$ cat config.mk
export PLATFORM = asap7
export DESIGN_NAME = cue_strike_controller
export DESIGN_NICKNAME = d
export VERILOG_FILES = /design/src/rtl/billiard_input_pkg.sv /design/src/rtl/frame_tick_divider.sv /design/src/rtl/cue_strike_controller.sv
export SDC_FILE = /design/constraint.sdc
export NUM_CORES = 1
export LEC_CHECK = 0
export BUFFER_PORTS_ARGS = -buffer_cell BUFx2_ASAP7_75t_R
export CAP_MARGIN = 10
export CORE_MARGIN = 1
export CORE_UTILIZATION = 43
export CORNER = BC
export CTS_BUF_LIST = BUFx4_ASAP7_75t_R BUFx8_ASAP7_75t_R
export CTS_CLUSTER_DIAMETER = 15
export DETAILED_ROUTE_END_ITERATION = 12
export GPL_ROUTABILITY_DRIVEN = 0
export PLACE_DENSITY_LB_ADDON = 0.08
export SLEW_MARGIN = 5
export SYNTH_ARGS = -nofsm -noshare
export SYNTH_HDL_FRONTEND = slang
export SYNTH_SLANG_ARGS = --single-unit
$ cat constraint.sdc
# times in ps, capacitances in fF
create_clock -name clk -period 233 [get_ports clk]
set_input_delay 46.6 -clock clk [delete_from_list [all_inputs] [get_ports clk]]
set_output_delay 46.6 -clock clk [all_outputs]
set_load 2 [all_outputs]
$ cat src/rtl/billiard_input_pkg.sv
// Shared types and constants for the billiard player-input front end:
// strike FSM states, keypad codes and default timing parameters.
package billiard_input_pkg;

    typedef enum logic [2:0] {
        S_WAIT,
        S_AIM,
        S_CHARGE,
        S_FIRE,
        S_MOVING,
        S_SETTLE
    } strike_state_t;

    localparam logic [3:0] KEY_CANCEL = 4'd0;
    localparam logic [3:0] KEY_EASY   = 4'd1;
    localparam logic [3:0] KEY_MEDIUM = 4'd2;
    localparam logic [3:0] KEY_HARD   = 4'd3;
    localparam logic [3:0] KEY_ROT_L  = 4'd4;
    localparam logic [3:0] KEY_FIRE   = 4'd5;
    localparam logic [3:0] KEY_ROT_R  = 4'd6;

    localparam int DEF_ANGLE_STEPS   = 32;
    localparam int DEF_POWER_MAX     = 15;
    localparam int DEF_CHARGE_FRAMES = 4;
    localparam int DEF_ROTATE_FRAMES = 2;
    localparam int DEF_SETTLE_FRAMES = 8;

    function automatic logic isLevelKey(input logic [3:0] code);
        return (code == KEY_EASY) || (code == KEY_MEDIUM) || (code == KEY_HARD);
    endfunction

    function automatic logic isRotateKey(input logic [3:0] code);
        return (code == KEY_ROT_L) || (code == KEY_ROT_R);
    endfunction

endpackage

$ cat src/rtl/frame_tick_divider.sv
// Counts video-frame pulses and emits a one-cycle tick on every N-th one;
// 'clear' restarts the count so each hold/charge/settle period starts fresh.
module frame_tick_divider #(
    parameter int N = 4
) (
    input  logic clk,
    input  logic reset,
    input  logic clear,
    input  logic startOfFrame,
    output logic tick
);

    localparam int CW = (N > 1) ? $clog2(N) : 1;

    logic [CW-1:0] r_count;
    logic          w_lastFrame;

    assign w_lastFrame = (r_count == CW'(N - 1));

    // The tick is combinational so the consumer acts on the very frame pulse that completes the period.
    assign tick = startOfFrame & ~clear & w_lastFrame;

    always_ff @(posedge clk) begin
        if (reset || clear) begin
            r_count <= '0;
        end else if (startOfFrame) begin
            if (w_lastFrame) begin
                r_count <= '0;
            end else begin
                r_count <= r_count + CW'(1);
            end
        end
    end

endmodule

$ cat src/rtl/cue_strike_controller.sv
// Keypad front end: turns raw key events into the menu level selection and
// the aim/charge/strike handshake consumed by the game controller and physics.
module cue_strike_controller
    import billiard_input_pkg::*;
#(
    parameter int ANGLE_STEPS   = DEF_ANGLE_STEPS,
    parameter int POWER_MAX     = DEF_POWER_MAX,
    parameter int CHARGE_FRAMES = DEF_CHARGE_FRAMES,
    parameter int ROTATE_FRAMES = DEF_ROTATE_FRAMES,
    parameter int SETTLE_FRAMES = DEF_SETTLE_FRAMES
) (
    input  logic       clk,
    input  logic       reset,
    input  logic       startOfFrame,
    input  logic       key_valid,
    input  logic [3:0] key_code,
    input  logic       menu_state,
    input  logic       game_state,
    input  logic       no_moving_flag,
    output logic [3:0] level,
    output logic       level_is_valid,
    output logic       strike,
    output logic [4:0] strike_angle,
    output logic [3:0] strike_power,
    output logic       aim_visible,
    output logic       charging
);

    logic          r_keyValidD;
    logic [3:0]    r_codeD;
    logic [3:0]    r_level;
    logic          r_levelValid;
    strike_state_t r_state;
    logic          r_strike;
    logic [4:0]    r_angle;
    logic [3:0]    r_power;
    logic          r_aimVisible;
    logic          r_charging;

    logic w_press;
    logic w_release;
    logic w_rotClear;
    logic w_chargeClear;
    logic w_settleClear;
    logic w_rotTick;
    logic w_chargeTick;
    logic w_settleTick;

    // A code change while the key stays down is neither a press nor a release.
    assign w_press   = key_valid & ~r_keyValidD;
    assign w_release = ~key_valid & r_keyValidD;

    assign w_rotClear    = ~((r_state == S_AIM) && key_valid && isRotateKey(key_code));
    assign w_chargeClear = (r_state != S_CHARGE);
    assign w_settleClear = (r_state != S_MOVING);

    frame_tick_divider #(.N(ROTATE_FRAMES)) u_rotateDiv (
        .clk          (clk),
        .reset        (reset),
        .clear        (w_rotClear),
        .startOfFrame (startOfFrame),
        .tick         (w_rotTick)
    );

    frame_tick_divider #(.N(CHARGE_FRAMES)) u_chargeDiv (
        .clk          (clk),
        .reset        (reset),
        .clear        (w_chargeClear),
        .startOfFrame (startOfFrame),
        .tick         (w_chargeTick)
    );

    frame_tick_divider #(.N(SETTLE_FRAMES)) u_settleDiv (
        .clk          (clk),
        .reset        (reset),
        .clear        (w_settleClear),
        .startOfFrame (startOfFrame),
        .tick         (w_settleTick)
    );

    always_ff @(posedge clk) begin
        if (reset) begin
            r_keyValidD <= 1'b0;
            r_codeD     <= '0;
        end else begin
            r_keyValidD <= key_valid;
            r_codeD     <= key_code;
        end
    end

    always_ff @(posedge clk) begin
        if (reset) begin
            r_level      <= '0;
            r_levelValid <= 1'b0;
        end else begin
            r_levelValid <= 1'b0;
            if (menu_state && w_press && isLevelKey(key_code)) begin
                r_level      <= key_code;
                r_levelValid <= 1'b1;
            end
        end
    end

    // Leaving play wins over everything, including a fire release in the same cycle.
    always_ff @(posedge clk) begin
        if (reset) begin
            r_state      <= S_WAIT;
            r_strike     <= 1'b0;
            r_angle      <= '0;
            r_power      <= '0;
            r_aimVisible <= 1'b0;
            r_charging   <= 1'b0;
        end else begin
            r_strike <= 1'b0;
            if (!game_state) begin
                r_state      <= S_WAIT;
                r_power      <= '0;
                r_aimVisible <= 1'b0;
                r_charging   <= 1'b0;
            end else begin
                case (r_state)
                    S_WAIT: begin
                        if (no_moving_flag) begin
                            r_state      <= S_AIM;
                            r_aimVisible <= 1'b1;
                        end
                    end
                    S_AIM: begin
                        if (w_press && (key_code == KEY_FIRE)) begin
                            r_state    <= S_CHARGE;
                            r_power    <= '0;
                            r_charging <= 1'b1;
                        end else if (w_rotTick) begin
                            if (key_code == KEY_ROT_L) begin
                                r_angle <= (r_angle == '0) ? 5'(ANGLE_STEPS - 1) : r_angle - 5'd1;
                            end else begin
                                r_angle <= (r_angle == 5'(ANGLE_STEPS - 1)) ? '0 : r_angle + 5'd1;
                            end
                        end
                    end
                    S_CHARGE: begin
                        if (w_press && (key_code == KEY_CANCEL)) begin
                            r_state    <= S_AIM;
                            r_power    <= '0;
                            r_charging <= 1'b0;
                        end else if (w_release && (r_codeD == KEY_FIRE)) begin
                            r_charging <= 1'b0;
                            if (r_power != '0) begin
                                r_state      <= S_FIRE;
                                r_strike     <= 1'b1;
                                r_aimVisible <= 1'b0;
                            end else begin
                                r_state <= S_AIM;
                            end
                        end else if (w_chargeTick && (r_power != 4'(POWER_MAX))) begin
                            r_power <= r_power + 4'd1;
                        end
                    end
                    S_FIRE: begin
                        r_state <= S_MOVING;
                    end
                    S_MOVING: begin
                        if (!no_moving_flag) begin
                            r_state <= S_SETTLE;
                        end else if (w_settleTick) begin
                            r_state      <= S_AIM;
                            r_aimVisible <= 1'b1;
                        end
                    end
                    S_SETTLE: begin
                        if (no_moving_flag) begin
                            r_state      <= S_AIM;
                            r_aimVisible <= 1'b1;
                        end
                    end
                    default: begin
                        r_state      <= S_WAIT;
                        r_aimVisible <= 1'b0;
                        r_charging   <= 1'b0;
                    end
                endcase
            end
        end
    end

    assign level          = r_level;
    assign level_is_valid = r_levelValid;
    assign strike         = r_strike;
    assign strike_angle   = r_angle;
    assign strike_power   = r_power;
    assign aim_visible    = r_aimVisible;
    assign charging       = r_charging;

endmodule
==> results of run 1 <==
## cell type report
type	count	area share
Clock buffer	8	0.0320
Inverter	38	0.0568
Multi-Input combinational cell	131	0.476
Sequential cell	31	0.301
Tap cell	56	0.0543
Timing Repair Buffer	32	0.0801
## where the power goes
group	internal (W)	total [W]	switching, W
clock network	0.0000996	0.000168	0.0000686
logic	0.0000351	0.0000766	0.0000416
registers	0.000207	0.000211	0.00000469
## registers in the layout, summed over array words and instances, names as in the netlist, 2 cells and up
name and flops:
r_codeD 4, u_settleDiv.r_count 3, level 4, strike_power 4, strike_angle 5, u_chargeDiv.r_count 2, r_state 3
## critical path, delay by kind of cell, from the launching register on
kind,cells,cell delay (ps)
compound gates,2,59
flops,1,48
simple gates,2,58
buf+inv,1,23
## cell families (layout without fill, tap and decap cells)
| logic type | count (synthesis) | in the layout | share of synthesized area |
|---|---|---|---|
| AO/OA/AOI/OAI | 40 | 40 | 0.191 |
| XOR/XNOR | 9 | 9 | 0.0561 |
| buffers and inverters | 48 | 78 | 0.102 |
| flip-flops | 31 | 31 | 0.348 |
| AND/OR/NAND/NOR | 82 | 82 | 0.303 |
## layout by cell type (no fill, tap or decap), drive strengths merged, types with 2 or more instances in the layout
master	synthesis	layout
BUF	10	40
INV	38	38
DFFHQN	31	31
AND3	14	14
AND2	13	13
AND4	12	12
NOR2	11	11
OR3	11	11
NAND2	8	8
XNOR2	8	8
AO21	7	7
OA21	7	7
OA211	6	6
OR4	5	5
AOI21	5	5
OR2	3	3
AO32	3	3
AND5	3	3
AOI22	2	2
AO22	2	2
AO31	2	2
AOI211	2	2
## worst paths after layout
path | from | endpoint | slack [ps] | cells past startpoint
worst max-delay path | r_state[2]$_SDFFE_PP0P_ | strike_power[1]$_SDFFE_PP0P_ | 36 | 5
worst min-delay path | reset | strike_angle[1]$_SDFFE_PP0P_ | 17 | 2
worst max register to register | r_state[2]$_SDFFE_PP0P_ | strike_power[1]$_SDFFE_PP0P_ | 36 | 5
worst min register to register | level[3]$_SDFFE_PP0P_ | level[3]$_SDFFE_PP0P_ | 37 | 1
## metal layers
metal,up-vias,share of wire,global-route usage
M1,776,-,-
M5,0,0.025,0.0175
M6,0,0,0
M7,-,0,0
M2,949,0.43,0.127
M4,16,0.075,0.0260
M3,71,0.46,0.112
## metrics by stage
step	setup WS [ps]	power, W
floorplan	46.1	0.000283
global placement	15.2	0.000295
detailed placement	15.1	0.000294
CTS	37.4	0.000458
global route	32.1	0.000467
finish	36.1	0.000456
==> reports/qor.txt, run 1 <==
================================================================================
Run status                                                             completed
Number of clock buffers inserted by TritonCTS                                  5
Commonest cells post-synth                                          INVx1_ASAP7_75t_R, DFFHQNx1_ASAP7_75t_R, AND3x1_ASAP7_75t_R
Post-Syn Area per Cell                                                 0.124 um2
Final count of hold timing violations                                          0
Worst path slowest cell                                             DFFHQNx1_ASAP7_75t_R
Worst EP required                                                         266 ps
Overall die area                                                        95.5 um2
Clock-pin slew on the worst setup and hold paths                           15 ps
Async SR Flop Fraction                                                         0
Worst Skew                                                               1.97 ps
TritonCTS sink count                                                          31
First-pass GRT wire length                                                721 um
Leading cell type by number of instances after synthesis            INVx1_ASAP7_75t_R
Crit end category                                                           flop
Post-DP HPWL                                                              345 um
Largest net degree at the start of global routing                             15
Final Slew Violations                                                          0
Proportion of layout cells with a drive suffix above 1                     0.367
Cell leakage power                                                       19.0 nW
Commonest register cell after synthesis                             DFFHQNx1_ASAP7_75t_R
Wire length on M3                                                         204 um
Cell at the root of the clock tree                                  BUFx4_ASAP7_75t_R
Combined area of all synthesized cells                                  26.0 um2
Count of inserted antenna diode cells                                          0
HP Class                                                               in -> reg
Design Area, Final                                                      30.0 um2
Delay of the slowest cell on the worst path                                48 ps
Synth Register Bits                                                           31
Wirelength per Cell                                                      1.49 um
Startpoint types                                                            flop
Initial Util                                                               0.445
Maximum fanout count along the critical path                                   8
Vias post-DR                                                                1812
Leading cell types by total area after synthesis                    DFFHQNx1_ASAP7_75t_R, INVx1_ASAP7_75t_R, AND3x1_ASAP7_75t_R
Std-Cell Core Area                                                      58.4 um2
Fraction of synthesized cell area taken by the top area cell type          0.348
GRT Residual Overflow                                                          0
Wire length reported by the detailed router                               440 um
Boundary Pins                                                                 28
WL M4                                                                      33 um
Overall track demand over capacity in global routing                      0.0579
Maximum clock frequency                                                 5.08 GHz
Hold_ws                                                                  17.1 ps
Placed cell count                                                            288
Library cells used by synthesis                                               37
Final clock period utilization by the worst path                           0.845
Instance area after placement                                           29.1 um2
Setup Buffers After CTS                                                        0
Synthesized netlist net count                                                221
Area leader, netlist                                                DFFHQNx1_ASAP7_75t_R
Register area share after synthesis                                        0.348
Setup TNS                                                                   0 ps
Width of the die                                                         9.77 um
Synthesis Warnings                                                             1
Actual transition at the worst max-transition pin                        54.2 ps
Remaining design rule violation count                                          0
Core utilization of the finished layout                                    0.515
Insertion delay to the later sink of the worst-skew pair                   40 ps
Remaining antenna violation count                                              0
Vias in the first global route                                              1634
Port-buffer cells                                                             27
Hold buffer count at CTS                                                       0
Std cell rows                                                                 28
Final Setup Violations                                                         0
Detailed Route Iter0 Violations                                               11
P per Cell Area                                                     15200 nW/um2
Unrepaired setup endpoints after global routing                               no
Clock period minus final worst setup slack                                197 ps
Number of instances resized during post-cts repair                             0
Fill cell count                                                              332
Detailed Routing Iterations Pass 1                                             2
TritonCTS clock tree                                                       built
Average via count per standard cell                                         6.12
Number of non-filler instances in the completed layout                       296
Area of combinational cells with multiple inputs                        14.3 um2
Sequential cell area                                                    9.04 um2
Crit path cell chain                                                BUFx3 > AND3x1 > AO32x1 > AND4x2 > OA21x2
Relative slew slack                                                        0.831
Arrival time reported for the critical path endpoint                      230 ps
Chip Height                                                              9.77 um
Wl on M2                                                                  190 um
Area Overhead vs Synth                                                     15.7%
Number of buffers on the longest clock path                                    2
Synthesized instance count                                                   210
Crit path kind                                                        reg -> reg
H-tree depth reported by CTS                                                   2
Max-capacitance violation count                                                0
Net count, final                                                             250
VDD IR max                                                               2.59 mV
================================================================================
(Power assumes the default switching activity.)
==> run 2: changes to the inputs <==
- clock period: 233 -> 190 ps (I/O delays scaled with it)
==> reports/qor.txt, run 2 (synthesized netlist as in run 1, its figures left out) <==
=======================================================================
Run status                                                    completed   unchanged
Average via count per standard cell                                6.06   was 6.12
Pre-CTS setup slack                                            -9.44 ps   was 15.1 ps
Final Setup Violations                                                0   unchanged
Remaining antenna violation count                                     0   unchanged
Std-Cell Core Area                                             58.4 um2   unchanged
Setup TNS                                                          0 ps   unchanged
Crit end category                                                  flop   unchanged
Setup Buffers After CTS                                               0   unchanged
Startpoint types                                                   flop   unchanged
Final clock period utilization by the worst path                  0.967   was 0.845
Largest net degree at the start of global routing                    15   unchanged
Overall die area                                               95.5 um2   unchanged
Area Overhead vs Synth                                            22.3%   was 15.7%
Hold_ws                                                         8.48 ps   was 17.1 ps
Remaining design rule violation count                                 0   unchanged
Max reg flops                                                         5   unchanged
Highest-count cells in the layout ignoring fill and taps   INVx1_ASAP7_75t_R, DFFHQNx1_ASAP7_75t_R, BUFx2_ASAP7_75t_R   unchanged
VDD IR max                                                      3.93 mV   was 2.59 mV
Overall track demand over capacity in global routing             0.0627   was 0.0579
H-tree depth reported by CTS                                          2   unchanged
Detailed Route Iter0 Violations                                      16   was 11
Cell leakage power                                              20.9 nW   was 19.0 nW
Vias post-DR                                                       1909   was 1812
Insertion delay to the later sink of the worst-skew pair          40 ps   about the same
Instance area after placement                                  30.8 um2   was 29.1 um2
GRT Residual Overflow                                                 0   unchanged
Final count of hold timing violations                                 0   unchanged
Wirelength per Cell                                             1.49 um   about the same
Worst Setup Slack, final                                        6.36 ps   was 36.1 ps
Arrival time reported for the critical path endpoint             217 ps   was 230 ps
Design Area, Final                                             31.8 um2   was 30.0 um2
Maximum fanout count along the critical path                          8   unchanged
Final Slew Violations                                                 0   unchanged
Worst EP required                                                223 ps   was 266 ps
Chip Height                                                     9.77 um   unchanged
Number of buffers on the longest clock path                           2   unchanged
Hold buffer count at CTS                                              0   unchanged
TritonCTS clock tree                                              built   unchanged
Number of clock buffers inserted by TritonCTS                         5   unchanged
Net count, final                                                    269   was 250
Boundary Pins                                                        28   unchanged
Proportion of layout cells with a drive suffix above 1            0.413   was 0.367
First-pass GRT wire length                                       790 um   was 721 um
Wire length reported by the detailed router                      470 um   was 440 um
Initial Util                                                      0.445   unchanged
Maximum clock frequency                                        5.45 GHz   was 5.08 GHz
Clock-pin slew on the worst setup and hold paths                  15 ps   about the same
Clock period minus final worst setup slack                       184 ps   was 197 ps
Post-DP HPWL                                                     371 um   was 345 um
Fill cell count                                                     362   was 332
Most common cell after layout, fill and taps aside         INVx1_ASAP7_75t_R   unchanged
Cell at the root of the clock tree                         BUFx4_ASAP7_75t_R   unchanged
TritonCTS sink count                                                 31   unchanged
Crit path kind                                               reg -> reg   unchanged
Relative slew slack                                               0.829   was 0.831
Unrepaired setup endpoints after global routing                      no   unchanged
Worst Skew                                                      1.86 ps   was 1.97 ps
HP Class                                                      in -> reg   unchanged
Std cell rows                                                        28   unchanged
Count of inserted antenna diode cells                                 0   unchanged
Actual transition at the worst max-transition pin               54.6 ps   was 54.2 ps
Detailed Routing Iterations Pass 1                                    4   was 2
Number of instances resized during post-cts repair                    0   unchanged
P per Cell Area                                            18200 nW/um2   was 15200 nW/um2
Port-buffer cells                                                    27   unchanged
Width of the die                                                9.77 um   unchanged
Max-capacitance violation count                                       0   unchanged
Vias in the first global route                                     1848   was 1634
=======================================================================
==> run 2: changes by cell type in the layout (fill, tap and decap cells not counted) <==
| cell | change |
|---|---|
| BUFx3_ASAP7_75t_R | +18 |
| BUFx6f_ASAP7_75t_R | +1 |
==> run 2: power by group <==
group | internal (W) | switching, W | leakage (nW)
combinational | 0.0000564 | 0.0000543 | 15.0
clock | 0.000122 | 0.0000864 | 0.761
sequential | 0.000253 | 0.00000578 | 5.08
==> run 2: critical path, stage by stage (launching register included) <==
cell,delay (ps)
DFFHQNx1_ASAP7_75t_R,40
OR2x2_ASAP7_75t_R,19
OR5x1_ASAP7_75t_R,36
AO32x1_ASAP7_75t_R,43
NAND2x1_ASAP7_75t_R,19
OA221x2_ASAP7_75t_R,17
==> run 2: metrics by stage <==
stage	std cells	total power [W]	utilization
after floorplan	210	0.000346	-
after global placement	307	0.000378	0.528
after detailed placement	307	0.000378	0.528
after CTS	315	0.000582	0.544
after global routing	315	0.000594	0.544
final	315	0.000578	0.544
==> run 2: layer usage <==
layer / wire length [um] / GRT usage / vias up
M1: - / - / 814
M4: 33 / 0.0276 / 17
M7: 0 / 0 / -
M5: 12 / 0.0192 / 0
M2: 203 / 0.137 / 1010
M3: 221 / 0.123 / 68
M6: 0 / 0 / 0
==> run 2: worst paths after layout <==
path	start	end	slack [ps]	cells past startpoint
setup / recovery	r_codeD[0]$_SDFF_PP0_	strike_power[2]$_SDFFE_PP0P_	6	5
hold / removal	reset	strike_angle[1]$_SDFFE_PP0P_	8	2
setup reg to reg	r_codeD[0]$_SDFF_PP0_	strike_power[2]$_SDFFE_PP0P_	6	5
hold reg to reg	level[2]$_SDFFE_PP0P_	level[2]$_SDFFE_PP0P_	37	1
==> run 2: layout make-up <==
type	instances	area, um2	area share
inverters	38	1.71	0.0537
clock buffers	8	0.962	0.0303
multi-input cells	131	14.3	0.450
well taps	56	1.63	0.0514
flip-flops and latches	31	9.04	0.285
repair buffers	51	4.13	0.130
